==> config.mk <==
export PLATFORM = ihp-sg13g2
export DESIGN_NAME = fifo_cdc
export DESIGN_NICKNAME = d
export VERILOG_FILES = /design/src/rtl/fifo_cdc.sv
export SDC_FILE = /design/constraint.sdc
export NUM_CORES = 1
export LEC_CHECK = 0
export ABC_AREA = 1
export BUFFER_PORTS_ARGS = -buffer_cell sg13g2_buf_2
export CAP_MARGIN = 20
export CORE_MARGIN = 20
export CORE_UTILIZATION = 57
export CTS_BUF_LIST = sg13g2_buf_8
export DETAILED_ROUTE_END_ITERATION = 10
export GPL_TIMING_DRIVEN = 0
export PLACE_DENSITY = 0.85
export SLEW_MARGIN = 5
export SYNTH_ARGS = -nofsm -noshare
export SYNTH_HDL_FRONTEND = slang
export SYNTH_SLANG_ARGS = --single-unit
==> constraint.sdc <==
create_clock -name clk -period 1 [get_ports clk]
set_input_delay 0.15 -clock clk [delete_from_list [all_inputs] [get_ports clk]]
set_output_delay 0.15 -clock clk [all_outputs]
set_load 0.1 [all_outputs]
==> src/rtl/fifo_cdc.sv <==
// FIFO with Gray-coded pointers and 2-flop pointer synchronizers, single clock for now.
// Pop data registered (1 edge); remote-side flag updates lag 2 edges, local-side flags update at once.
module fifo_cdc #(
  parameter int DATA_WIDTH = 8,
  parameter int DEPTH      = 16
) (
  input  logic                  clk,
  input  logic                  rst,
  input  logic [DATA_WIDTH-1:0] data_in,
  input  logic                  write_en,
  input  logic                  read_en,
  output logic [DATA_WIDTH-1:0] data_out,
  output logic                  fifo_empty,
  output logic                  fifo_full
);

  localparam int ADDR_WIDTH = $clog2(DEPTH);
  localparam int PW         = ADDR_WIDTH + 1;
  // Full when the write pointer is exactly one lap ahead: in Gray code that flips the top two bits.
  localparam logic [PW-1:0] FULL_MASK = PW'(3) << (PW - 2);

  logic [DATA_WIDTH-1:0] mem [DEPTH];

  logic [PW-1:0] wptr_bin, wptr_gray, wptr_bin_next;
  logic [PW-1:0] rptr_bin, rptr_gray, rptr_bin_next;
  logic [PW-1:0] wgray_sync1, wgray_sync2;
  logic [PW-1:0] rgray_sync1, rgray_sync2;
  logic          push, pop;

  function automatic logic [PW-1:0] bin2gray(input logic [PW-1:0] b);
    return b ^ (b >> 1);
  endfunction

  assign fifo_empty    = (rptr_gray == wgray_sync2);
  assign fifo_full     = (wptr_gray == (rgray_sync2 ^ FULL_MASK));
  assign push          = write_en & ~fifo_full;
  assign pop           = read_en & ~fifo_empty;
  assign wptr_bin_next = wptr_bin + PW'(1);
  assign rptr_bin_next = rptr_bin + PW'(1);

  always_ff @(posedge clk) begin
    if (push && !rst) begin
      mem[wptr_bin[ADDR_WIDTH-1:0]] <= data_in;
    end
  end

  // Write side: pointer plus synchronized copy of the read pointer.
  always_ff @(posedge clk) begin
    if (rst) begin
      wptr_bin    <= '0;
      wptr_gray   <= '0;
      rgray_sync1 <= '0;
      rgray_sync2 <= '0;
    end else begin
      rgray_sync1 <= rptr_gray;
      rgray_sync2 <= rgray_sync1;
      if (push) begin
        wptr_bin  <= wptr_bin_next;
        wptr_gray <= bin2gray(wptr_bin_next);
      end
    end
  end

  // Read side: pointer, output register and synchronized copy of the write pointer.
  always_ff @(posedge clk) begin
    if (rst) begin
      rptr_bin    <= '0;
      rptr_gray   <= '0;
      wgray_sync1 <= '0;
      wgray_sync2 <= '0;
      data_out    <= '0;
    end else begin
      wgray_sync1 <= wptr_gray;
      wgray_sync2 <= wgray_sync1;
      if (pop) begin
        data_out  <= mem[rptr_bin[ADDR_WIDTH-1:0]];
        rptr_bin  <= rptr_bin_next;
        rptr_gray <= bin2gray(rptr_bin_next);
      end
    end
  end

endmodule

# Yosys cells after proc, flatten, opt, wreduce, memory -nomap -nowiden
# Memory sizes are Yosys's and may differ from the RTL's. A register that Yosys moved wholly into a read port is not among the register bits.
# Index checks and enable logic that the tools add are counted.
# classes
n_addsub	2
n_eq_ne	2
n_mux	2
bitwise	7
n_reduce_logical	2
# op_table
op	n
$add 5x1->5 const B	2
$eq 5x5->1	2
$xor 5x4->5	2
$and 1x1->1	2
$mux 1	2
$not 1->1	2
$not 2->2	1
$logic_and 1x1->1	1
$logic_not 1->1	1
# totals
register_bits	40
ramBits	128
output_inout_bits	10
memories	1
# memory_table
memory	words	width	rd	rd_clocked_by_memory_dff	wr	line	rtl
mem	16	8	1	1	1	22	logic [DATA_WIDTH-1:0] mem [DEPTH];

# Logic depth before layout (Yosys ltp)
# Gate-level depths: netlist (run 1).
# depth
depth_word	7
depth_mapped	11
mapped_depth_nobuf	9

# Worst setup path after synthesis (run 1)
# No wires, ideal clock.
# synth_path
path_kind	reg2reg
from	reg wptr_bin[4] (netlist name)
to	mem mem[15][6]
arrival_time_ns	1.243
required_ns	0.873
setup_slack_ns	-0.370
path_stages_with_launch	11
period_less_slack_ns	1.370
path_cell_list	dfrbpq_1 > nor2_1 > nor2_1 > nand3_1 > nor2b_2 > nor3_2 > buf_8 > nand2_2 > buf_4 > nand2_1 > o21ai_1
# synth_lines
item	line
end: declaration	22

==> impl_metrics.csv, run 1 <==
group,metric,value,unit
power_and_ir_drop,pwr-share-seq,48.3,%
cells_and_area,most-common-layout-cells,"241 x nand2_1, 174 x tiehi, 160 x dfrbpq_1",
yosys,syn_avg_cell_area,15.2,sq um
floorplanning,die_w,209,um
cts,cts_buffer_depth,3,
drt,wl_per_cell,34.6,um
power_and_ir_drop,power_frac_comb,25.8,%
cts,clockRootBuffer,"buf_8",
global_routing,gr-usage-all-layers,14.3,%
power_and_ir_drop,internal-power,16.7,mW
timing,post-route-period-util,151,%
yosys,yosysWarningCount,1,
cells_and_area,layout.nets,1462,
setup_path,startpoint_type,"register",
cts,cts_tree,"built",
floorplanning,n_tap_cell,0,
setup_path,r2r_slack,-0.51,ns
floorplanning,start_util,58.1,%
floorplanning,die_y,209,um
power_and_ir_drop,peakVddDrop,21.3,mV
timing,skew,0.0103,ns
cts,clk_pin_slew,0.03,ns
cts,cts.sinks,174,
yosys,synth_cell_types,28,
global_routing,gr-total-overflow,0,
power_and_ir_drop,switching_share,26.5,%
timing,setup_viol,156,
global_routing,antenna_found_initial,0,
floorplanning,dieArea,43800,sq um
setup_path,r2r-end,"data_out[0]",
yosys,synthTopCellsByArea,"dfrbpq_1 52%, nand2_1 14%, nand4_1 8.0%, nand3_1 4.8%, nand2b_1 2.9%",
yosys,ys_seq_area_share,52.2,%
timing,relSlewSlack,86.3,%
yosys,synth_top_area_share,52.2,%
timing,hold_viol,0,
cts,cts_made_buffers,49,
cells_and_area,drive_above_1_share,24.7,%
drt,avgViaCountPerCell,6.98,
drt,vias,10200,
cts,cts_max_level,5,
timing,setup_ws,-0.506,ns
job,drv_cap,0,
timing,drv_slew,0,
worst_hold_path,min_path_cells,2,
setup_path,critPathCaptureType,"register",
setup_path,arrival,1.69,ns
worst_hold_path,hold_class,"in2reg",
place,io_buffers,12,
setup_path,r2r_cells,11,
place,hpwl,31300,um
place,gp_congestion,0.616,
global_routing,grt_max_degree,17,
timing,fin_crit,1.51,ns
cells_and_area,n_antenna_cell,0,
setup_path,r2r-start,"rptr_bin[0]",
cts,clk_latency,0.32,ns
cells_and_area,syn2layout_area_growth,37.7,%
drt,wl,50700,um
timing,worst_slew_pin_slew,0.343,ns
yosys,netlist_area,16300,sq um
status,status,"finished, violations left",
timing,grt_setup_unrepaired,"true",
cells_and_area,fillers,923,
setup_path,crit_fanout,7,
floorplanning,boundaryPins,22,
yosys,yosysTopAreaCell,"dfrbpq_1",
cells_and_area,mostFrequentLayoutCell,"nand2_1",
drt,route.detailed.drc,0,
drt,wl_metal4,9160,um
worst_hold_path,hold_end,"rgray_sync1[1]",
floorplanning,row_count,44,
setup_path,cp.required,1.18,ns
global_routing,grt_pass1_vias,9163,
status,violations,"max-fanout violations, negative setup slack",
timing,fmax,664,MHz
floorplanning,core,28100,sq um
setup_path,crit_type,"reg2reg",
drt,wl_metal3,18600,um
yosys,synthCells,1074,
power_and_ir_drop,power_frac_clock,25.9,%
global_routing,grt_pass1_wl,70200,um
power_and_ir_drop,power_switching,6.02,mW
power_and_ir_drop,p_leak,587,nW
drt,drt-metal2-wl,22100,um
drt,drtAntennaViolNets,0,
yosys,ys_seq_elements,174,
drt,first_pass_iters,5,
power_and_ir_drop,total_power,22.7,mW
worst_hold_path,hold_start,"rst",
power_and_ir_drop,power_density,1010,nW/um^2
drt,first_iter_violations,1266,
place,place_ws,-1.19,ns
timing,drv_fanout,1,
[layer usage]
| metal | up-vias | GRT usage, % | share of wire [%] |
|---|---|---|---|
| Metal1 | 4321 | - | - |
| Metal2 | 4712 | 35.7 | 44 |
| Metal3 | 1071 | 20.1 | 37 |
| Metal4 | 107 | 3.52 | 18 |
| Metal5 | - | 0.142 | 1.7 |
[synthesized netlist by cell type]
master / instances
nor2_1: 52
buf_4: 9
a22oi_1: 7
nand2_1: 313
nand2b_1: 53
nor3_2: 1
nor2_2: 2
a21o_1: 1
inv_1: 37
nor2b_2: 2
xnor2_1: 6
buf_8: 11
nand4_1: 120
xor2_1: 4
buf_2: 32
mux2_1: 1
nand3_1: 87
nor2b_1: 17
tiehi: 1
o21ai_1: 30
buf_1: 54
nor3_1: 4
dfrbpq_1: 174
nand2_2: 5
inv_4: 1
nand3b_1: 2
inv_2: 6
a21oi_1: 42
[how the worst max path moves through the flow]
stage              startpoint          end  slack [ns]  cells after the start
2_1_floorplan    wptr_gray[0]    mem[5][2]       -0.35                     11
3_3_place_gp      rptr_bin[1]  data_out[5]       -0.42                      9
3_5_place_dp              rst    mem[6][6]       -1.19                     10
4_1_cts        rgray_sync2[0]   mem[13][4]       -0.35                     13
5_1_grt           rptr_bin[0]  data_out[0]       -0.52                     11
6_report          rptr_bin[0]  data_out[0]       -0.51                     11
[metrics by stage]
stage	cells	area [sq um]	hold WS, ns	utilization, %	setup TNS (ns)
floorplan	1247	18000	0.246	-	-50.23
global placement	1259	18100	0.247	64.3	-30.31
detailed placement	1340	18700	0.250	66.4	-120.04
CTS	1451	21900	0.00463	78.0	-42.26
global route	1463	22500	-0.000287	80.0	-61.15
finish	1463	22500	0.0202	80.0	-45.01
[power by group through the flow]
stage	clock network (mW)	registers (mW)	logic, mW
6_report	5.89	11.0	5.86
5_1_grt	6.13	11.0	6.12
4_1_cts	5.77	10.9	5.18
3_5_place_dp	0	11.0	3.97
3_3_place_gp	0	10.9	3.65
2_1_floorplan	0	11.2	2.33
[what timing repair did]
item / in CTS / in global routing
setup buffers: 48 / 19
resized for setup: 253 / 107
setup endpoints to repair: 154 / 164
endpoints found under the hold margin: 1 / 0
hold buffers: 1 / 0
pin swaps: 101 / 49
[cells by family after synthesis]
family,after synthesis,synth area share (%)
AO/OA/AOI/OAI,80,4.54
AND/OR/NAND/NOR,658,34.1
buffers and inverters,150,8.14
multiplexers,1,0.111
XOR/XNOR,10,0.889
other,1,0.0445
flip-flops,174,52.2
[flip-flops by register name, indices dropped and copies added (netlist names)]
| signal | count |
|---|---|
| mem | 128 |
| wptr_bin | 5 |
| rptr_gray | 4 |
| wptr_gray | 4 |
| data_out | 8 |
| rgray_sync1 | 5 |
| rptr_bin | 5 |
| rgray_sync2 | 5 |
| wgray_sync2 | 5 |
| wgray_sync1 | 5 |
[cell type report]
class	instances	area, sq um	share of cell area, %
Tie cell	174	1260	5.62
Sequential cell	174	8550	38.0
Inverter	44	281	1.25
Clock inverter	15	81.6	0.363
Multi-Input combinational cell	749	6890	30.6
Buffer	103	1570	6.99
Timing Repair Buffer	155	2690	12.0
Clock buffer	49	1160	5.14
[worst max-delay path: stages (launching register included)]
cell	delay, ns
dfrbpq_2	0.22
buf_8	0.09
buf_16	0.08
nor2_2	0.13
buf_2	0.13
buf_8	0.09
nand2_1	0.09
nand3_1	0.10
nand3_1	0.16
o21ai_1	0.13
nor2_1	0.07
nor2_1	0.07
Power figures use the tool's default switching activity.
==> run 2, diff against run 1 <==
Settings changed: CORE_UTILIZATION 57 to 35, PLACE_DENSITY 0.85 to 0.58.
==> run 2 against run 1 <==
  * The run still ends with max-fanout violations, negative setup slack unresolved
  * Non-clock buffer count fell by 1
  * Clock skew shrank 0.0019 ns
  * Utilization is 30 points lower
  * Die area grew 50%
  * Register-to-register slack better by 0.13 ns
  * Count of clock-buffer cells in the layout stayed put
  * Worst setup slack better by 0.13 ns
  * Critical path type unchanged
==> impl_metrics.csv, run 2 (synthesis gave the netlist of run 1 again) <==
group,metric,value,unit
status,status,"finished, violations left",
status,violations,"max-fanout violations, negative setup slack",
job,drv_cap,0,
timing,drv_fanout,1,
timing,fmax,725,MHz
worst_hold_path,hold_class,"in2reg",
cts,cts_buffer_depth,3,
cts,clk_latency,0.32,ns
setup_path,crit_chain,"buf_8, buf_16, buf_16, buf_16, nand2b_1, nand3_1, nand3_1, nand3_1, o21ai_1, nor2_1, nor2_1",
setup_path,cpPeakStageDelay,0.22,ns
timing,fin_crit,1.38,ns
setup_path,r2r_cells,11,
cells_and_area,syn2layout_area_growth,41.0,%
power_and_ir_drop,p_leak,1600,nW
worst_hold_path,min_path_cells,3,
floorplanning,n_tap_cell,0,
timing,setup_ws,-0.379,ns
cts,cts_made_buffers,49,
cells_and_area,layout.nets,1461,
timing,hold_viol,0,
floorplanning,row_count,56,
cells_and_area,largest_register_ffs,128,
global_routing,gr-usage-all-layers,9.17,%
setup_path,r2r-start,"rptr_bin[0]",
place,gp_congestion,0.475,
floorplanning,die_y,256,um
drt,drtAntennaViolNets,0,
drt,route.detailed.drc,0,
drt,first_pass_iters,5,
setup_path,r2r-end,"data_out[0]",
cells_and_area,fillers,2579,
timing,grt_setup_unrepaired,"true",
setup_path,path_buf_inv,4,
setup_path,startpoint_type,"register",
drt,avgViaCountPerCell,5.91,
timing,worst_slew_pin_slew,0.357,ns
floorplanning,core,45600,sq um
place,place_ws,-1.18,ns
timing,setup_viol,156,
cts,clk_pin_slew,0.03,ns
setup_path,cpMaxStageDelayCell,"dfrbpq_2",
timing,skew,0.00841,ns
drt,wl_per_cell,31.2,um
power_and_ir_drop,power_density,980,nW/um^2
floorplanning,boundaryPins,22,
setup_path,cpLargestDelayFamily,"simple AND/OR/NAND/NOR gates",
worst_hold_path,hold_end,"mem[4][7]",
setup_path,crit_type,"reg2reg",
cells_and_area,most-common-layout-cells,"238 x nand2_1, 174 x tiehi, 162 x dfrbpq_1",
power_and_ir_drop,peakVddDrop,19.4,mV
floorplanning,die_w,256,um
setup_path,cp.required,1.19,ns
floorplanning,start_util,35.8,%
global_routing,antenna_found_initial,0,
setup_path,arrival,1.57,ns
place,hpwl,33300,um
global_routing,grt_max_degree,17,
timing,relSlewSlack,85.8,%
setup_path,crit_fanout,6,
global_routing,grt_pass1_wl,66100,um
cts,clockRootBuffer,"buf_8",
place,io_buffers,12,
drt,first_iter_violations,624,
timing,post-route-period-util,138,%
setup_path,critPathCaptureType,"register",
cts,cts_max_level,5,
cells_and_area,mostFrequentLayoutCell,"nand2_1",
global_routing,gr-total-overflow,0,
setup_path,r2r_slack,-0.38,ns
timing,drv_slew,0,
cts,cts.sinks,174,
drt,wl,45500,um
worst_hold_path,hold_start,"data_in[7]",
cts,cts_tree,"built",
drt,vias,8640,
cells_and_area,drive_above_1_share,24.9,%
global_routing,grt_pass1_vias,8654,
floorplanning,dieArea,65500,sq um
timing,hold_slack,0.138,ns
cells_and_area,n_antenna_cell,0,
run 2: cell count changes in the layout (fill, tap and decap cells not counted), sizes merged:
cell	previous run	this run
inv	59	58
dlygate4sd3	1	2
buf	306	304
run 2: area by class of cell:
cell class	count	area (sq um)	area share [%]
Buffer	103	1700	7.37
Tie cell	174	1260	5.49
Inverter	44	294	1.28
Multi-Input combinational cell	749	6880	29.9
Clock buffer	49	1160	5.02
Timing Repair Buffer	154	3100	13.5
Sequential cell	174	8550	37.1
Clock inverter	14	76.2	0.331
run 2: worst reg2reg max path, stage delays in order (launching register included):
cell,delay [ns]
dfrbpq_2,0.22
buf_8,0.09
buf_16,0.08
buf_16,0.07
buf_16,0.07
nand2b_1,0.04
nand3_1,0.17
nand3_1,0.10
nand3_1,0.15
o21ai_1,0.14
nor2_1,0.07
nor2_1,0.05
run 2: how the worst max path moves through the flow:
stage / start / to / slack, ns / cells past startpoint
final: rptr_bin[0] / data_out[0] / -0.38 / 11
after global placement: rptr_bin[1] / data_out[0] / -0.61 / 9
after global routing: rptr_bin[0] / data_out[0] / -0.41 / 11
after detailed placement: rst / mem[13][1] / -1.18 / 10
after CTS: rptr_bin[0] / data_out[0] / -0.39 / 11
after floorplan: wptr_gray[0] / mem[5][2] / -0.35 / 11
run 2: through the flow:
stage	power (mW)	std cells	instance area, sq um	setup TNS, ns	util [%]
global route	23.3	1461	23000	-52.35	50.4
detailed placement	15.1	1340	18700	-122.82	40.9
finish	22.6	1461	23000	-36.09	50.4
floorplan	13.5	1247	18000	-50.23	-
global placement	14.8	1259	18100	-35.09	39.6
CTS	22.0	1446	22100	-41.62	48.5
run 2: timing repair:
| item | in CTS | in global routing |
|---|---|---|
| hold buffers | 1 | 1 |
| hold endpoints to repair | 1 | 1 |
| pin swaps | 90 | 57 |
| gates cloned | 0 | 0 |
| setup endpoints to repair | 155 | 164 |
| gates resized for setup | 275 | 117 |
| setup buffers | 43 | 22 |
run 2: report_power, final:
group / switching, mW / internal, mW
Clock: 2.24 / 3.63
Sequential: 0.341 / 10.6
Combinational: 3.15 / 2.61
run 2: routing by layer:
| layer | global-route usage (%) | routed length [um] | vias up |
|---|---|---|---|
| Metal1 | - | - | 4313 |
| Metal2 | 22.1 | 22300 | 4016 |
| Metal3 | 14.7 | 20500 | 305 |
| Metal4 | 0.693 | 2800 | 6 |
| Metal5 | 0 | 24 | - |
==> run 3, diff against run 2 <==
Settings changed: CORE_UTILIZATION 35 to 50, PLACE_DENSITY 0.58 to 0.76.
==> run 3 against run 2 <==
  * The flow still finishes with violations (max-fanout violations, negative setup slack)
  * Clock skew fell by 0.00057 ns
  * Worst setup slack worse by 0.049 ns
  * First-iteration DRC count increased by 11%
  * Sequential power about the same
  * Sequential share of layout area fell by 0.066 points
  * Non-clock buffer count grew 2
  * Via count is 5.6% higher
  * Critical path depth grew 1
  * Global-route usage is 3.1 points higher
  * Critical path type unchanged
  * Critical endpoint unchanged
  * Largest cell class unchanged
==> impl_metrics.csv, run 3 (synthesis gave the netlist of run 1 again) <==
group,metric,value,unit
global_routing,grt_pass1_wl,66300,um
cells_and_area,most-common-layout-cells,"220 x nand2_1, 174 x tiehi, 164 x dfrbpq_1",
timing,setup_tns,-40.45,ns
cells_and_area,layout.nets,1463,
floorplanning,dieArea,48700,sq um
cells_and_area,fin_area,23000,sq um
status,violations,"max-fanout violations, negative setup slack",
timing,fmax,700,MHz
setup_path,path_buf_inv,5,
global_routing,gr-usage-all-layers,12.3,%
setup_path,cp.required,1.19,ns
setup_path,crit_type,"reg2reg",
cells_and_area,instances_no_fill,1463,
floorplanning,start_util,50.9,%
drt,first_pass_iters,5,
cts,cts_made_buffers,49,
timing,grt_setup_unrepaired,"true",
status,status,"finished, violations left",
drt,route.detailed.drc,0,
setup_path,cpLargestDelayFamily,"simple AND/OR/NAND/NOR gates",
global_routing,gr-total-overflow,0,
timing,relSlewSlack,86.9,%
drt,wl_per_cell,31.3,um
drt,vias,9121,
drt,wl,45700,um
job,drv_cap,0,
timing,hold_slack,0.158,ns
timing,worst_slew_pin_slew,0.329,ns
setup_path,arrival,1.61,ns
power_and_ir_drop,total_power,22.7,mW
cts,cts_buffer_depth,3,
timing,fin_crit,1.43,ns
cells_and_area,drive_above_1_share,26.0,%
setup_path,cpPeakStageDelay,0.22,ns
cells_and_area,mostFrequentLayoutCell,"nand2_1",
power_and_ir_drop,p_leak,786,nW
floorplanning,core,32100,sq um
global_routing,grt_max_degree,17,
cells_and_area,syn2layout_area_growth,41.1,%
timing,hold_viol,0,
floorplanning,row_count,47,
drt,avgViaCountPerCell,6.23,
setup_path,cpMaxStageDelayCell,"dfrbpq_2",
global_routing,grt_pass1_vias,8853,
cts,cts_tree,"built",
global_routing,antenna_found_initial,0,
timing,setup_viol,156,
timing,drv_slew,0,
timing,post-route-period-util,143,%
floorplanning,die_w,221,um
drt,drtAntennaViolNets,0,
cts,clk_latency,0.31,ns
timing,skew,0.00784,ns
place,placedCellCount,1340,
floorplanning,n_tap_cell,0,
floorplanning,die_y,221,um
setup_path,crit_chain,"buf_8, buf_16, buf_2, buf_16, buf_16, nand2b_1, nand3_1, nand3_1, nand3_1, o21ai_1, nor2_1, nor2_1",
setup_path,crit_fanout,6,
place,post_dp_cell_area,18700,sq um
cells_and_area,fillers,1352,
cts,cts.sinks,174,
cts,clk_pin_slew,0.03,ns
setup_path,startpoint_type,"register",
cts,cts_max_level,5,
power_and_ir_drop,peakVddDrop,35.0,mV
drt,first_iter_violations,694,
worst_hold_path,hold_class,"in2reg",
setup_path,critPathCaptureType,"register",
timing,setup_ws,-0.428,ns
timing,drv_fanout,1,
cts,clockRootBuffer,"buf_8",
place,io_buffers,12,
floorplanning,boundaryPins,22,
power_and_ir_drop,power_density,984,nW/um^2
place,hpwl,31400,um
cells_and_area,largest_register_ffs,128,
place,gp_congestion,0.475,
cells_and_area,n_antenna_cell,0,
-- run 3: cell types whose count changed in the layout (fill, tap and decap cells not counted), moves of 2 or more --
cell | previous run | this run
a21oi_1 | 33 | 30
a21oi_2 | 9 | 12
buf_1 | 82 | 87
buf_16 | 50 | 48
buf_8 | 92 | 94
dfrbpq_1 | 162 | 164
dfrbpq_2 | 12 | 10
nand2_1 | 238 | 220
nand2_2 | 80 | 98
-- run 3: power breakdown --
group	total [mW]	switching [mW]	internal (mW)
clock	5.83	2.20	3.63
combinational	5.91	3.23	2.68
sequential	10.9	0.359	10.6
-- run 3: through the flow --
stage               setup slack [ns]  util [%]
floorplan                     -0.347         -
global placement              -0.470      56.4
detailed placement             -1.14      58.2
CTS                           -0.371      69.4
global route                  -0.512      71.9
finish                        -0.428      71.9
-- run 3: worst paths after layout --
kind	startpoint	to	slack (ns)	cells past startpoint
max	rptr_bin[0]	data_out[0]	-0.43	12
min	data_in[7]	mem[0][7]	0.16	3
max reg2reg	rptr_bin[0]	data_out[0]	-0.43	12
min reg2reg	rgray_sync1[0]	rgray_sync2[0]	0.27	1
-- run 3: tightest hold or removal path: stages --
cell and delay (ns):
buf_1 0.16, nand4_1 0.09, nand2_1 0.04
-- run 3: per-layer routing --
metal   track usage (%)  wire [um]  vias to the layer above
Metal5                0        111                        -
Metal4             1.87       5590                       16
Metal3             18.4      18800                      628
Metal2             30.5      21300                     4159
Metal1                -          -                     4318
-- run 3: area by class of cell --
type                       instances  area (sq um)  area share, %
tie                              174          1260           5.48
inverter                          44           298           1.29
timing repair buffer             161          3210           13.9
buffer                            98          1540           6.69
sequential                       174          8540           37.1
multi-input combinational        749          6950           30.2
clock inverter                    14          76.2          0.331
clock buffer                      49          1160           5.02
-- run 3: repair_timing --
| item | 4_1_cts | 5_1_grt |
|---|---|---|
| setup buffers | 41 | 33 |
| hold buffers | 1 | 0 |
| endpoints found under the setup margin | 153 | 162 |
| resized for setup | 288 | 137 |
| hold endpoints to repair | 2 | 0 |
| pin swaps | 94 | 66 |
